===== src/rtl/codec_init_sequencer.sv =====
// codec_init_sequencer: walks a fixed WM8731 register table through the I2C write engine
module codec_init_sequencer #(
  parameter logic [6:0] CHIP_ADDR      = 7'h1A,
  parameter int         GAP_CYCLES     = 4,
  parameter int         TIMEOUT_CYCLES = 1024
) (
  input  logic        i_clk,
  input  logic        i_rst_n,
  input  logic        i_start,
  output logic        o_busy,
  output logic        o_finished,
  output logic        o_error,
  output logic [3:0]  o_cmd_idx,
  output logic        o_i2c_start,
  output logic [6:0]  o_i2c_addr,
  output logic        o_i2c_rw,
  output logic [15:0] o_i2c_reg_data,
  input  logic        i_i2c_finished
);
  localparam int TW = $clog2(TIMEOUT_CYCLES);
  localparam int GW = GAP_CYCLES > 1 ? $clog2(GAP_CYCLES) : 1;
  typedef enum logic [2:0] {IDLE, ISSUE, WAIT, GAP, DONE} state_t;
  state_t        state;
  logic [TW-1:0] tcnt;
  logic [GW-1:0] gcnt;
  assign o_i2c_addr = CHIP_ADDR;
  assign o_i2c_rw   = 1'b0;
  // register/data word for the current entry, stable while idx is held
  always_comb begin
    o_i2c_reg_data = 16'h0097;
    case (o_cmd_idx)
      4'd1: o_i2c_reg_data = 16'h0297;
      4'd2: o_i2c_reg_data = 16'h0479;
      4'd3: o_i2c_reg_data = 16'h0679;
      4'd4: o_i2c_reg_data = 16'h0815;
      4'd5: o_i2c_reg_data = 16'h0A00;
      4'd6: o_i2c_reg_data = 16'h0C00;
      4'd7: o_i2c_reg_data = 16'h0E42;
      4'd8: o_i2c_reg_data = 16'h1019;
      4'd9: o_i2c_reg_data = 16'h1201;
      default: o_i2c_reg_data = 16'h0097;
    endcase
  end
  // sequencer FSM; finished/busy change on entry to DONE so the pulse fills the DONE cycle
  always_ff @(posedge i_clk or negedge i_rst_n) begin
    if (!i_rst_n) begin
      state       <= IDLE;
      o_busy      <= 1'b0;
      o_finished  <= 1'b0;
      o_error     <= 1'b0;
      o_cmd_idx   <= '0;
      o_i2c_start <= 1'b0;
      tcnt        <= '0;
      gcnt        <= '0;
    end else begin
      o_i2c_start <= 1'b0;
      o_finished  <= 1'b0;
      case (state)
        IDLE: if (i_start) begin
          o_cmd_idx <= '0;
          o_error   <= 1'b0;
          o_busy    <= 1'b1;
          state     <= ISSUE;
        end
        ISSUE: begin
          o_i2c_start <= 1'b1;
          tcnt        <= '0;
          state       <= WAIT;
        end
        WAIT: begin
          tcnt <= tcnt + 1'b1;
          if (i_i2c_finished) begin
            if (o_cmd_idx == 4'd9) begin
              o_finished <= 1'b1;
              o_busy     <= 1'b0;
              state      <= DONE;
            end else if (GAP_CYCLES == 0) begin
              o_cmd_idx <= o_cmd_idx + 4'd1;
              state     <= ISSUE;
            end else begin
              gcnt  <= GW'(GAP_CYCLES - 1);
              state <= GAP;
            end
          end else if (tcnt == TW'(TIMEOUT_CYCLES - 1)) begin
            o_error    <= 1'b1;
            o_finished <= 1'b1;
            o_busy     <= 1'b0;
            state      <= DONE;
          end
        end
        GAP: if (gcnt == '0) begin
          o_cmd_idx <= o_cmd_idx + 4'd1;
          state     <= ISSUE;
        end else begin
          gcnt <= gcnt - 1'b1;
        end
        DONE: state <= IDLE;
        default: state <= IDLE;
      endcase
    end
  end
endmodule


===== config.mk =====
export PLATFORM = asap7
export DESIGN_NAME = codec_init_sequencer
export DESIGN_NICKNAME = d
export VERILOG_FILES = /design/src/rtl/codec_init_sequencer.sv
export SDC_FILE = /design/constraint.sdc
export NUM_CORES = 1
export LEC_CHECK = 0
export BUFFER_PORTS_ARGS = -buffer_cell BUFx4_ASAP7_75t_R
export CAP_MARGIN = 20
export CORE_ASPECT_RATIO = 0.7
export CORE_MARGIN = 1
export CORE_UTILIZATION = 59
export CORNER = BC
export DETAILED_ROUTE_END_ITERATION = 7
export PLACE_DENSITY = 0.84
export SKIP_CTS_REPAIR_TIMING = 1
export SLEW_MARGIN = 20
export SYNTH_ARGS = -nofsm -noshare
export SYNTH_HDL_FRONTEND = slang
export SYNTH_SLANG_ARGS = --single-unit

===== constraint.sdc =====
# times in ps, capacitances in fF
create_clock -name i_clk -period 330 [get_ports i_clk]
set_input_delay 33 -clock i_clk [delete_from_list [all_inputs] [get_ports i_clk]]
set_output_delay 33 -clock i_clk [all_outputs]
set_load 2 [all_outputs]

==> results of run 1 <==
==> path summary, 6_finish.rpt <==
path / from / endpoint / slack (ps) / depth (start not counted)
max: o_cmd_idx[2] / o_i2c_reg_data[4] / 96 / 4
min: i_rst_n / tcnt[1] / 10 / 2
max reg2reg: tcnt[0] / tcnt[8] / 106 / 4
min reg2reg: o_busy / o_busy / 39 / 1
max in group asynchronous: i_rst_n / state[2] / 306 / 2
min in group i_clk: i_start / state[1] / 17 / 2
==> kinds of logic (layout without fill, tap and decap cells) <==
kind of cell	Yosys count	in the layout	share of synthesized area
AOI/OAI and AO/OA	46	46	0.230
xor gates and xnor gates	3	3	0.0218
buffers and inverters	48	53	0.129
DFF	23	23	0.394
other	2	35	0.00396
and+or+nand+nor	52	52	0.222
==> registers in the layout, indices dropped and copies added (netlist names) <==
signal,flops
state,3
o_finished,1
o_error,1
o_cmd_idx,4
o_busy,1
tcnt,10
gcnt,2
o_i2c_start,1
==> stage by stage <==
stage / power, mW / hold slack [ps] / instance area (sq um)
floorplan: 0.417 / 16.1 / 23.5
global placement: 0.478 / 38.0 / 25.2
detailed placement: 0.483 / 38.7 / 25.2
CTS: 0.548 / -0.481 / 25.6
global route: 0.567 / 9.93 / 25.7
finish: 0.550 / 10.1 / 25.7
==> critical path: stages (launching register included) <==
cell         delay [ps]
DFFASRHQNx1          66
NAND2x1              34
OR3x1                26
AND2x2               18
BUFx4                18
==> report_power, final <==
group          internal [mW]  switching (mW)
sequential             0.119          0.0468
combinational          0.163           0.157
clock                 0.0329          0.0315
total                  0.315           0.235
==> layer usage <==
layer  share of wire  vias to the layer above  wire length, um  GRT usage
M2              0.35                      884              148      0.186
M6                 0                        0                0          0
M5             0.043                        0               18     0.0220
M4              0.12                       35               51     0.0383
M7                 0                        -                0          0
M1                 -                      624                -          -
M3              0.48                      157              200      0.150
==> area by class of cell <==
class,instances,area (sq um)
Multi-Input combinational cell,101,10.5
Fill cell,199,9.45
Sequential cell,23,8.72
Timing Repair Buffer,24,2.42
Tie cell,35,1.53
Inverter,25,1.09
Tap cell,36,1.05
Clock buffer,4,0.452
==> placed cells by master (no fill, tap or decap), types with 2 or more instances in the layout <==
cell type / instances
OAI22x1: 2
NOR2x1: 7
DFFASRHQNx1: 23
OA211x2: 5
XNOR2x2: 3
AO32x1: 6
AO221x1: 2
AOI21x1: 4
OR2x2: 4
OAI21x1: 6
OA21x2: 6
OR3x1: 7
TIELOx1: 9
BUFx4: 23
AO21x1: 12
OR5x1: 4
BUFx2: 4
INVx1: 25
AND3x1: 10
TIEHIx1: 26
NAND2x1: 7
AND2x2: 6
==> impl_metrics.prom, run 1 <==
# TYPE chip_impl_metric gauge
chip_impl_info{name="run_status",value="finished, final reports clean"} 1
chip_impl_metric{name="floorplan.rows",unit=""} 18
chip_impl_metric{name="place_congestion",unit=""} 0.538
chip_impl_metric{name="synth.avg_cell_area",unit="sq um"} 0.127
chip_impl_metric{name="setup_tns",unit="ps"} 0
chip_impl_info{name="yosys.cell_count.top_type",value="INVx1"} 1
chip_impl_info{name="netlist_top_cells_area",value="DFFASRHQNx1 (39%), BUFx2 (7.3%), INVx1 (4.9%)"} 1
chip_impl_metric{name="grt_max_degree",unit=""} 24
chip_impl_metric{name="dp.final_hpwl",unit="um"} 329
chip_impl_info{name="startpoint_type",value="flop"} 1
chip_impl_metric{name="worstMarginPinSlew",unit="ps"} 86.1
chip_impl_metric{name="detailroute.via_count",unit=""} 1700
chip_impl_metric{name="area_delta_synth_final",unit="%"} 16.4
chip_impl_metric{name="detail_route.vias_per_cell",unit=""} 6.85
chip_impl_metric{name="ys_ff_latch",unit=""} 23
chip_impl_info{name="unrepaired_setup_endpoints_after_global_routing",value="false"} 1
chip_impl_metric{name="worst_ep_arrival_time",unit="ps"} 201
chip_impl_metric{name="cts.path.max_buffers",unit=""} 2
chip_impl_metric{name="initial_core_util",unit=""} 0.629
chip_impl_metric{name="fin_crit",unit="ps"} 234
chip_impl_metric{name="design.core.area",unit="sq um"} 35.2
chip_impl_metric{name="finalCritPeriodShare",unit=""} 0.708
chip_impl_info{name="cts_tree",value="built"} 1
chip_impl_metric{name="clkTransAtPathRegs",unit="ps"} 27
chip_impl_metric{name="final_max_slew_viol_count",unit=""} 0
chip_impl_metric{name="slew-limit-headroom",unit=""} 0.731
chip_impl_metric{name="globalRouteTotalUtil",unit=""} 0.0806
chip_impl_metric{name="io_buffers",unit=""} 23
chip_impl_metric{name="post_synthesis_cells",unit=""} 174
chip_impl_metric{name="detail_route.iter0.violations",unit=""} 69
chip_impl_metric{name="clock_buffer_count_from_cts",unit=""} 3
chip_impl_metric{name="finalNetCount",unit=""} 217
chip_impl_metric{name="finalSetupViolCount",unit=""} 0
chip_impl_metric{name="place.detailed.instances",unit=""} 243
chip_impl_metric{name="synth-seq-area-share",unit=""} 0.394
chip_impl_metric{name="insertedDiodeCount",unit=""} 0
chip_impl_metric{name="total_wirelength_of_the_detailed_routed_design",unit="um"} 419
chip_impl_info{name="yosysTopAreaCell",value="DFFASRHQNx1"} 1
chip_impl_metric{name="detailedRoute.firstPassIterationCount",unit=""} 3
chip_impl_metric{name="critical_path_required_time",unit="ps"} 297
chip_impl_metric{name="post_synth_instance_area",unit="sq um"} 22.1
chip_impl_metric{name="fin_ws",unit="ps"} 96.2
chip_impl_metric{name="crit_fanout",unit=""} 8
chip_impl_metric{name="max_freq",unit="MHz"} 4280
chip_impl_metric{name="yosys_warnings",unit=""} 1
chip_impl_metric{name="htreeDepth",unit=""} 1
chip_impl_metric{name="fp.dieArea",unit="sq um"} 66.3
chip_impl_metric{name="drv.max_cap_violation_count",unit=""} 0
chip_impl_metric{name="timing.clock.skew",unit="ps"} 4.03
chip_impl_info{name="end_kind",value="output pin"} 1
chip_impl_metric{name="layout.core_utilization",unit=""} 0.731
chip_impl_metric{name="ios",unit=""} 36
chip_impl_info{name="critPathKind",value="flop to output pin"} 1
chip_impl_metric{name="clkSinkCount",unit=""} 23
chip_impl_metric{name="yosys.area.top_type_share",unit=""} 0.394
chip_impl_metric{name="layoutNonFillerInstCount",unit=""} 248
chip_impl_metric{name="wl_per_cell",unit="um"} 1.69
chip_impl_metric{name="drcViolationCount",unit=""} 0
chip_impl_info{name="worst_hold_path_type",value="input pin to asynchronous set/reset pin"} 1
chip_impl_info{name="synth_top_cells_by_count",value="INVx1 (25), DFFASRHQNx1 (23), BUFx2 (22)"} 1
chip_impl_metric{name="timing.final.hold_violations",unit=""} 0
chip_impl_metric{name="drt.antenna.violating_nets",unit=""} 0
chip_impl_metric{name="post_synth_num_cell_types",unit=""} 32
chip_impl_metric{name="proportion_of_layout_cells_with_a_drive_suffix_above_1",unit=""} 0.274
chip_impl_metric{name="number_of_global_route_vias_before_repair",unit=""} 1551
chip_impl_metric{name="cellLeakagePower",unit="nW"} 12.9
chip_impl_metric{name="power.density",unit="nW/um^2"} 21400
chip_impl_metric{name="die_width",unit="um"} 9.32
chip_impl_metric{name="insertion_delay",unit="ps"} 37
chip_impl_metric{name="synth-async-reset-ratio",unit=""} 1.00
chip_impl_metric{name="first_pass_grt_wire_length",unit="um"} 703
chip_impl_metric{name="floorplan.die.height",unit="um"} 7.12
chip_impl_metric{name="max-vdd-ir-drop",unit="V"} 0.00598
chip_impl_metric{name="grt_overflow",unit=""} 0
chip_impl_metric{name="preCtsSetupSlack",unit="ps"} 110
chip_impl_info{name="cts_root_buffer",value="BUFx2"} 1
chip_impl_info{name="most_instantiated_flip_flop_cell_in_the_synthesis_netlist",value="DFFASRHQNx1"} 1
(Power assumes the default switching activity.)
==> run 2: changes to the inputs <==
--- a/config.mk
+++ b/config.mk
@@ -9,10 +9,10 @@
 export CAP_MARGIN = 20
 export CORE_ASPECT_RATIO = 0.7
 export CORE_MARGIN = 1
-export CORE_UTILIZATION = 59
+export CORE_UTILIZATION = 50
 export CORNER = BC
 export DETAILED_ROUTE_END_ITERATION = 7
-export PLACE_DENSITY = 0.84
+export PLACE_DENSITY = 0.76
 export SKIP_CTS_REPAIR_TIMING = 1
 export SLEW_MARGIN = 20
 export SYNTH_ARGS = -nofsm -noshare
==> constraint.sdc (replaced) <==
# times in ps, capacitances in fF
create_clock -name i_clk -period 190 [get_ports i_clk]
set_input_delay 19 -clock i_clk [delete_from_list [all_inputs] [get_ports i_clk]]
set_output_delay 19 -clock i_clk [all_outputs]
set_load 2 [all_outputs]
==> run 2 against run 1 <==
Against the previous run:
- sequential share of layout area is 3.3 points lower
- largest cell class unchanged
- final cell count is 11% higher
- utilization is 6.3 points lower
- sequential power is 45% higher
- worst setup slack worse by 98 ps
- the run now ends with setup timing unresolved
- global-route usage is 0.87 points lower
- non-clock buffer count is 23 higher
==> impl_metrics.prom, run 2 (synthesis results as in run 1) <==
# TYPE chip_impl_metric gauge
chip_impl_info{name="run_status",value="finished, violations left"} 1
chip_impl_info{name="failing_checks",value="setup timing"} 1
chip_impl_metric{name="drt.antenna.violating_nets",unit=""} 0
chip_impl_metric{name="final_max_slew_viol_count",unit=""} 0
chip_impl_metric{name="floorplan.die.height",unit="um"} 7.56
chip_impl_metric{name="max-vdd-ir-drop",unit="V"} 0.0127
chip_impl_metric{name="fin_ws",unit="ps"} -2.01
chip_impl_metric{name="detail_route.vias_per_cell",unit=""} 6.54
chip_impl_metric{name="design.core.area",unit="sq um"} 42.6
chip_impl_metric{name="drv.max_cap_violation_count",unit=""} 0
chip_impl_metric{name="place.detailed.instances",unit=""} 262
chip_impl_metric{name="fill_cell_total_of_the_finished_layout",unit=""} 226
chip_impl_info{name="unrepaired_setup_endpoints_after_global_routing",value="true"} 1
chip_impl_metric{name="place_congestion",unit=""} 0.534
chip_impl_metric{name="finalSetupViolCount",unit=""} 1
chip_impl_metric{name="ios",unit=""} 36
chip_impl_metric{name="globalRoutem2Util",unit=""} 0.156
chip_impl_metric{name="largest_register_ff_count",unit=""} 10
chip_impl_info{name="commonest_cells_after_routing_fill_and_taps_aside",value="TIEHIx1 (26), INVx1 (23), DFFASRHQNx1 (23)"} 1
chip_impl_metric{name="dp.final_hpwl",unit="um"} 351
chip_impl_metric{name="htreeDepth",unit=""} 1
chip_impl_metric{name="timing.clock.skew",unit="ps"} 4.53
chip_impl_metric{name="worst-r2r-cell-count",unit=""} 4
chip_impl_metric{name="holdPathStages",unit=""} 2
chip_impl_metric{name="grt_overflow",unit=""} 0
chip_impl_metric{name="holdWs",unit="ps"} 4.01
chip_impl_metric{name="crit_fanout",unit=""} 5
chip_impl_metric{name="worst_ep_arrival_time",unit="ps"} 173
chip_impl_metric{name="cellLeakagePower",unit="nW"} 16.6
chip_impl_metric{name="slew-limit-headroom",unit=""} 0.770
chip_impl_metric{name="groute.layer.m4.usage",unit=""} 0.0329
chip_impl_metric{name="drcViolationCount",unit=""} 0
chip_impl_metric{name="total_wirelength_of_the_detailed_routed_design",unit="um"} 460
chip_impl_info{name="biggestRegsByFlops",value="tcnt x10, o_cmd_idx x4, state x3"} 1
chip_impl_info{name="worst_hold_path_type",value="input pin to flop"} 1
chip_impl_info{name="end_kind",value="output pin"} 1
chip_impl_metric{name="proportion_of_layout_cells_with_a_drive_suffix_above_1",unit=""} 0.366
chip_impl_metric{name="total_power",unit="mW"} 1.06
chip_impl_metric{name="power_frac_seq",unit=""} 0.226
chip_impl_metric{name="detailedRoute.firstPassIterationCount",unit=""} 3
chip_impl_metric{name="detailroute.via_count",unit=""} 1799
chip_impl_metric{name="share_clk_of_total_power",unit=""} 0.105
chip_impl_metric{name="power.switching",unit="uW"} 438
chip_impl_metric{name="setup_tns",unit="ps"} -2.01
chip_impl_metric{name="finalCritPeriodShare",unit=""} 1.01
chip_impl_metric{name="number_of_global_route_vias_before_repair",unit=""} 1537
chip_impl_info{name="max_flop_register",value="tcnt"} 1
chip_impl_metric{name="insertion_delay",unit="ps"} 36
chip_impl_metric{name="first_pass_grt_wire_length",unit="um"} 700
chip_impl_metric{name="preCtsSetupSlack",unit="ps"} 7.95
chip_impl_info{name="critPathKind",value="flop to output pin"} 1
chip_impl_metric{name="die_width",unit="um"} 9.95
chip_impl_metric{name="max_freq",unit="MHz"} 5210
chip_impl_metric{name="cts.path.max_buffers",unit=""} 2
chip_impl_metric{name="detail_route.iter0.violations",unit=""} 16
chip_impl_metric{name="power.density",unit="nW/um^2"} 37200
chip_impl_metric{name="swShare",unit=""} 0.413
chip_impl_metric{name="globalRouteTotalUtil",unit=""} 0.0719
chip_impl_metric{name="clkSinkCount",unit=""} 23
chip_impl_metric{name="insertedDiodeCount",unit=""} 0
chip_impl_metric{name="worstMarginPinSlew",unit="ps"} 73.7
chip_impl_metric{name="clock_buffer_count_from_cts",unit=""} 3
chip_impl_info{name="cts_tree",value="built"} 1
chip_impl_metric{name="pwr-share-comb",unit=""} 0.668
chip_impl_metric{name="internal_power",unit="uW"} 623
chip_impl_info{name="cts_root_buffer",value="BUFx2"} 1
chip_impl_metric{name="fp.dieArea",unit="sq um"} 75.2
chip_impl_metric{name="gr-usage-m3",unit=""} 0.149
chip_impl_metric{name="timing.final.hold_violations",unit=""} 0
chip_impl_metric{name="fin_crit",unit="ps"} 192
chip_impl_metric{name="wl_per_cell",unit="um"} 1.67
chip_impl_metric{name="initial_core_util",unit=""} 0.519
chip_impl_info{name="startpoint_type",value="flop"} 1
chip_impl_info{name="routing_layer_with_the_top_usage_in_global_route",value="M2"} 1
chip_impl_metric{name="area_delta_synth_final",unit="%"} 28.8
chip_impl_metric{name="layoutNonFillerInstCount",unit=""} 275
chip_impl_metric{name="clkTransAtPathRegs",unit="ps"} 30
chip_impl_metric{name="grt_max_degree",unit=""} 24
chip_impl_metric{name="finalNetCount",unit=""} 240
chip_impl_metric{name="io_buffers",unit=""} 23
chip_impl_metric{name="floorplan.rows",unit=""} 20
chip_impl_metric{name="critical_path_required_time",unit="ps"} 171
chip_impl_info{name="layout.cells.most_common",value="TIEHIx1"} 1
## run 2: power by group through the flow
stage	sequential [mW]	combinational [mW]	clock, mW
final	0.240	0.709	0.111
after CTS	0.255	0.620	0.112
after detailed placement	0.260	0.617	0
after global routing	0.243	0.730	0.118
after global placement	0.259	0.608	0
after floorplan	0.239	0.486	0
## run 2: worst paths after layout
check / from / to / slack [ps]
max: o_cmd_idx[1] / o_i2c_reg_data[1] / -2
min: i_start / state[1] / 4
max reg2reg: tcnt[4] / tcnt[8] / 5
min reg2reg: o_busy / o_busy / 39
max in group asynchronous: i_rst_n / o_cmd_idx[1] / 156
min in group asynchronous: i_rst_n / tcnt[6] / 16
## run 2: cell type report
class / instances / area (sq um) / area share
Sequential cell: 23 / 8.72 / 0.306
Tap cell: 40 / 1.17 / 0.0410
Clock buffer: 4 / 0.452 / 0.0159
Multi-Input combinational cell: 101 / 10.7 / 0.377
Tie cell: 35 / 1.53 / 0.0538
Timing Repair Buffer: 47 / 4.74 / 0.166
Inverter: 25 / 1.14 / 0.0399
## run 2: stage by stage
step	utilization	instance area [sq um]
after floorplan	-	23.5
after global placement	0.627	26.7
after detailed placement	0.627	26.7
after CTS	0.637	27.1
after global routing	0.669	28.5
final	0.669	28.5
## run 2: worst max-delay path, cell delays in order (launching register included)
cell and delay [ps]:
DFFASRHQNx1 46, BUFx6f 18, BUFx6f 14, AND3x1 11
AO21x1 15, AO21x1 17, BUFx4f 14
## run 2: routing by layer
| metal | routed length [um] | vias up | part of all wire |
|---|---|---|---|
| M1 | - | 670 | - |
| M2 | 151 | 957 | 0.33 |
| M3 | 239 | 141 | 0.52 |
| M4 | 57 | 31 | 0.12 |
| M5 | 12 | 0 | 0.026 |
| M6 | 0 | 0 | 0 |
| M7 | 0 | - | 0 |
==> run 3: changes to the inputs <==
--- a/config.mk
+++ b/config.mk
@@ -7,14 +7,13 @@
 export LEC_CHECK = 0
 export BUFFER_PORTS_ARGS = -buffer_cell BUFx4_ASAP7_75t_R
 export CAP_MARGIN = 20
-export CORE_ASPECT_RATIO = 0.7
+export CORE_ASPECT_RATIO = 1.4
 export CORE_MARGIN = 1
 export CORE_UTILIZATION = 50
 export CORNER = BC
 export DETAILED_ROUTE_END_ITERATION = 7
 export PLACE_DENSITY = 0.76
 export SKIP_CTS_REPAIR_TIMING = 1
-export SLEW_MARGIN = 20
 export SYNTH_ARGS = -nofsm -noshare
 export SYNTH_HDL_FRONTEND = slang
 export SYNTH_SLANG_ARGS = --single-unit
==> run 3 against run 2 <==
Against the previous run:
- combinational power up 2%
- non-clock buffer count up 7
- final cell count up 8.4%
- largest cell class unchanged
- die area about the same
- global-route usage down 0.21 points
- the flow still finishes with violations (setup timing)
- total power down 0.21%
- sequential share of layout area down 1.0 points
- wire length down 0.87%
==> impl_metrics.prom, run 3 (synthesis results as in run 1) <==
# TYPE chip_impl_metric gauge
chip_impl_metric{name="power.density",unit="nW/um^2"} 35900
chip_impl_info{name="critPathKind",value="flop to output pin"} 1
chip_impl_metric{name="max_freq",unit="MHz"} 5060
chip_impl_info{name="reg2reg_to",value="tcnt[8]"} 1
chip_impl_metric{name="crit_fanout",unit=""} 3
chip_impl_info{name="cts_tree",value="built"} 1
chip_impl_metric{name="globalRouteTotalUtil",unit=""} 0.0698
chip_impl_metric{name="globalRoutem2Util",unit=""} 0.138
chip_impl_metric{name="swShare",unit=""} 0.422
chip_impl_metric{name="total_wirelength_of_the_detailed_routed_design",unit="um"} 456
chip_impl_info{name="layout.cells.most_common",value="TIEHIx1"} 1
chip_impl_metric{name="worstMarginPinSlew",unit="ps"} 86.1
chip_impl_metric{name="clock_buffer_count_from_cts",unit=""} 3
chip_impl_metric{name="setup_tns",unit="ps"} -28.4
chip_impl_metric{name="insertedDiodeCount",unit=""} 0
chip_impl_metric{name="max-vdd-ir-drop",unit="V"} 0.0175
chip_impl_info{name="routing_layer_with_the_top_usage_in_global_route",value="M3"} 1
chip_impl_metric{name="floorplan.rows",unit=""} 28
chip_impl_metric{name="clkTransAtPathRegs",unit="ps"} 31
chip_impl_metric{name="layoutNonFillerInstCount",unit=""} 298
chip_impl_metric{name="ios",unit=""} 36
chip_impl_metric{name="cts.path.max_buffers",unit=""} 2
chip_impl_metric{name="ff2ff_setup_slack",unit="ps"} 2
chip_impl_metric{name="place_congestion",unit=""} 0.531
chip_impl_metric{name="critical_path_required_time",unit="ps"} 171
chip_impl_metric{name="cellLeakagePower",unit="nW"} 17.0
chip_impl_metric{name="combined_area_of_the_multi_input_logic_cells",unit="sq um"} 10.7
chip_impl_metric{name="clkSinkCount",unit=""} 23
chip_impl_metric{name="power_frac_seq",unit=""} 0.235
chip_impl_info{name="failing_checks",value="setup timing"} 1
chip_impl_metric{name="detailroute.via_count",unit=""} 1781
chip_impl_metric{name="gr-usage-m3",unit=""} 0.157
chip_impl_metric{name="initial_core_util",unit=""} 0.526
chip_impl_metric{name="slowest_stage_delay_on_critical_path",unit="ps"} 57
chip_impl_info{name="biggestRegsByFlops",value="tcnt x10, o_cmd_idx x4, state x3"} 1
chip_impl_metric{name="proportion_of_layout_cells_with_a_drive_suffix_above_1",unit=""} 0.388
chip_impl_metric{name="internal_power",unit="uW"} 612
chip_impl_metric{name="share_clk_of_total_power",unit=""} 0.082
chip_impl_metric{name="slew-limit-headroom",unit=""} 0.731
chip_impl_info{name="critical_path.endpoint",value="o_i2c_reg_data[4]"} 1
chip_impl_info{name="timing.critical_path.cells",value="BUFx3 -> INVx3 -> AND2x4 -> OAI21x1 -> AND2x2 -> BUFx6f"} 1
chip_impl_info{name="max_flop_register",value="tcnt"} 1
chip_impl_metric{name="fill_cell_total_of_the_finished_layout",unit=""} 230
chip_impl_metric{name="worst-r2r-cell-count",unit=""} 4
chip_impl_info{name="worst_hold_path_type",value="input pin to flop"} 1
chip_impl_metric{name="floorplan.die.height",unit="um"} 9.87
chip_impl_metric{name="postPlaceCellArea",unit="sq um"} 27.2
chip_impl_metric{name="grt_overflow",unit=""} 0
chip_impl_metric{name="cp.depth",unit=""} 6
chip_impl_metric{name="detailedRoute.firstPassIterationCount",unit=""} 3
chip_impl_metric{name="fin_crit",unit="ps"} 198
chip_impl_metric{name="finalCritPeriodShare",unit=""} 1.04
chip_impl_metric{name="layout.core_utilization",unit=""} 0.700
chip_impl_info{name="cts_root_buffer",value="BUFx2"} 1
chip_impl_metric{name="first_pass_grt_wire_length",unit="um"} 702
chip_impl_metric{name="io_buffers",unit=""} 23
chip_impl_metric{name="insertion_delay",unit="ps"} 37
chip_impl_metric{name="power.switching",unit="uW"} 446
chip_impl_metric{name="drt.antenna.violating_nets",unit=""} 0
chip_impl_metric{name="finalSetupViolCount",unit=""} 5
chip_impl_info{name="unrepaired_setup_endpoints_after_global_routing",value="true"} 1
chip_impl_metric{name="final_max_slew_viol_count",unit=""} 0
chip_impl_metric{name="detail_route.iter0.violations",unit=""} 50
chip_impl_metric{name="final-seq-area",unit="sq um"} 8.72
chip_impl_metric{name="drcViolationCount",unit=""} 0
chip_impl_metric{name="pwr-share-comb",unit=""} 0.684
chip_impl_metric{name="htreeDepth",unit=""} 1
chip_impl_info{name="end_kind",value="output pin"} 1
chip_impl_metric{name="place.detailed.instances",unit=""} 279
chip_impl_metric{name="timing.final.hold_violations",unit=""} 0
chip_impl_info{name="critPathSlowestCell",value="DFFASRHQNx1"} 1
chip_impl_info{name="commonest_cells_after_routing_fill_and_taps_aside",value="TIEHIx1 (26), INVx1 (23), DFFASRHQNx1 (23), BUFx3 (23), BUFx4 (17)"} 1
chip_impl_metric{name="worst_ep_arrival_time",unit="ps"} 179
chip_impl_metric{name="wl_per_cell",unit="um"} 1.53
chip_impl_info{name="crit_family",value="flip-flops"} 1
chip_impl_metric{name="timing.clock.skew",unit="ps"} 3.54
chip_impl_metric{name="largest_register_ff_count",unit=""} 10
chip_impl_info{name="worstReg2RegStart",value="tcnt[4]"} 1
chip_impl_metric{name="drv.max_cap_violation_count",unit=""} 0
chip_impl_metric{name="detail_route.vias_per_cell",unit=""} 5.98
chip_impl_metric{name="grt_max_degree",unit=""} 24
chip_impl_info{name="crit_start",value="o_cmd_idx[2]"} 1
chip_impl_metric{name="finalNetCount",unit=""} 247
chip_impl_metric{name="number_of_global_route_vias_before_repair",unit=""} 1617
chip_impl_metric{name="fin_ws",unit="ps"} -7.59
chip_impl_metric{name="dp.final_hpwl",unit="um"} 348
chip_impl_metric{name="die_width",unit="um"} 7.62
chip_impl_metric{name="fp.dieArea",unit="sq um"} 75.2
chip_impl_info{name="startpoint_type",value="flop"} 1
chip_impl_metric{name="design.core.area",unit="sq um"} 42.0
chip_impl_metric{name="area_delta_synth_final",unit="%"} 33.2
chip_impl_metric{name="groute.layer.m4.usage",unit=""} 0.0142
chip_impl_metric{name="cp.buffers_inverters",unit=""} 3
chip_impl_metric{name="design_area",unit="sq um"} 29.5
chip_impl_info{name="run_status",value="finished, violations left"} 1
## run 3: changes by cell type in the layout (fill, tap and decap cells not counted), sizes merged
| cell | previous run | this run |
|---|---|---|
| BUF | 51 | 57 |
| INV | 25 | 26 |
## run 3: per-layer routing
layer | up-vias | wire [um] | part of all wire
M1 | 684 | - | -
M2 | 967 | 145 | 0.32
M3 | 106 | 257 | 0.56
M4 | 24 | 31 | 0.068
M5 | 0 | 21 | 0.046
M6 | 0 | 0 | 0
M7 | - | 0 | 0
## run 3: how the worst min path moves through the flow
stage,startpoint,endpoint,slack [ps],cells past startpoint
final,i_i2c_finished,gcnt[1],10,3
after global routing,i_i2c_finished,gcnt[1],11,3
after detailed placement,i_rst_n,tcnt[4],28,1
after global placement,i_rst_n,tcnt[6],28,1
after floorplan,i_rst_n,gcnt[0],2,0
after CTS,i_rst_n,tcnt[4],-16,1
## run 3: area by class of cell
type,instances,area share
timing repair buffer,54,0.184
sequential,23,0.296
clock inverter,1,0.00297
inverter,25,0.0386
clock buffer,3,0.00743
tap,56,0.0554
multi-input combinational,101,0.364
tie,35,0.0520
## run 3: stage by stage
step	worst slack [ps]	hold slack (ps)	total power [mW]
6_report	-7.59	10.4	1.06
5_1_grt	-12.6	10.8	1.09
4_1_cts	-22.6	-16.1	0.962
3_5_place_dp	0.990	28.2	0.878
3_3_place_gp	4.95	28.3	0.869
2_1_floorplan	-11.5	2.10	0.724
## run 3: worst register-to-register path, stage delays in order (launching register included)
cell	delay (ps)
DFFASRHQNx1	48
OR5x2	41
OR5x2	47
OR5x1	35
OAI21x1	7
## run 3: power groups by stage
stage | clock network [mW] | logic, mW | registers, mW
2_1_floorplan | 0 | 0.486 | 0.239
5_1_grt | 0.0908 | 0.748 | 0.252
3_3_place_gp | 0 | 0.615 | 0.254
3_5_place_dp | 0 | 0.623 | 0.255
4_1_cts | 0.0867 | 0.625 | 0.250
6_report | 0.0863 | 0.724 | 0.248
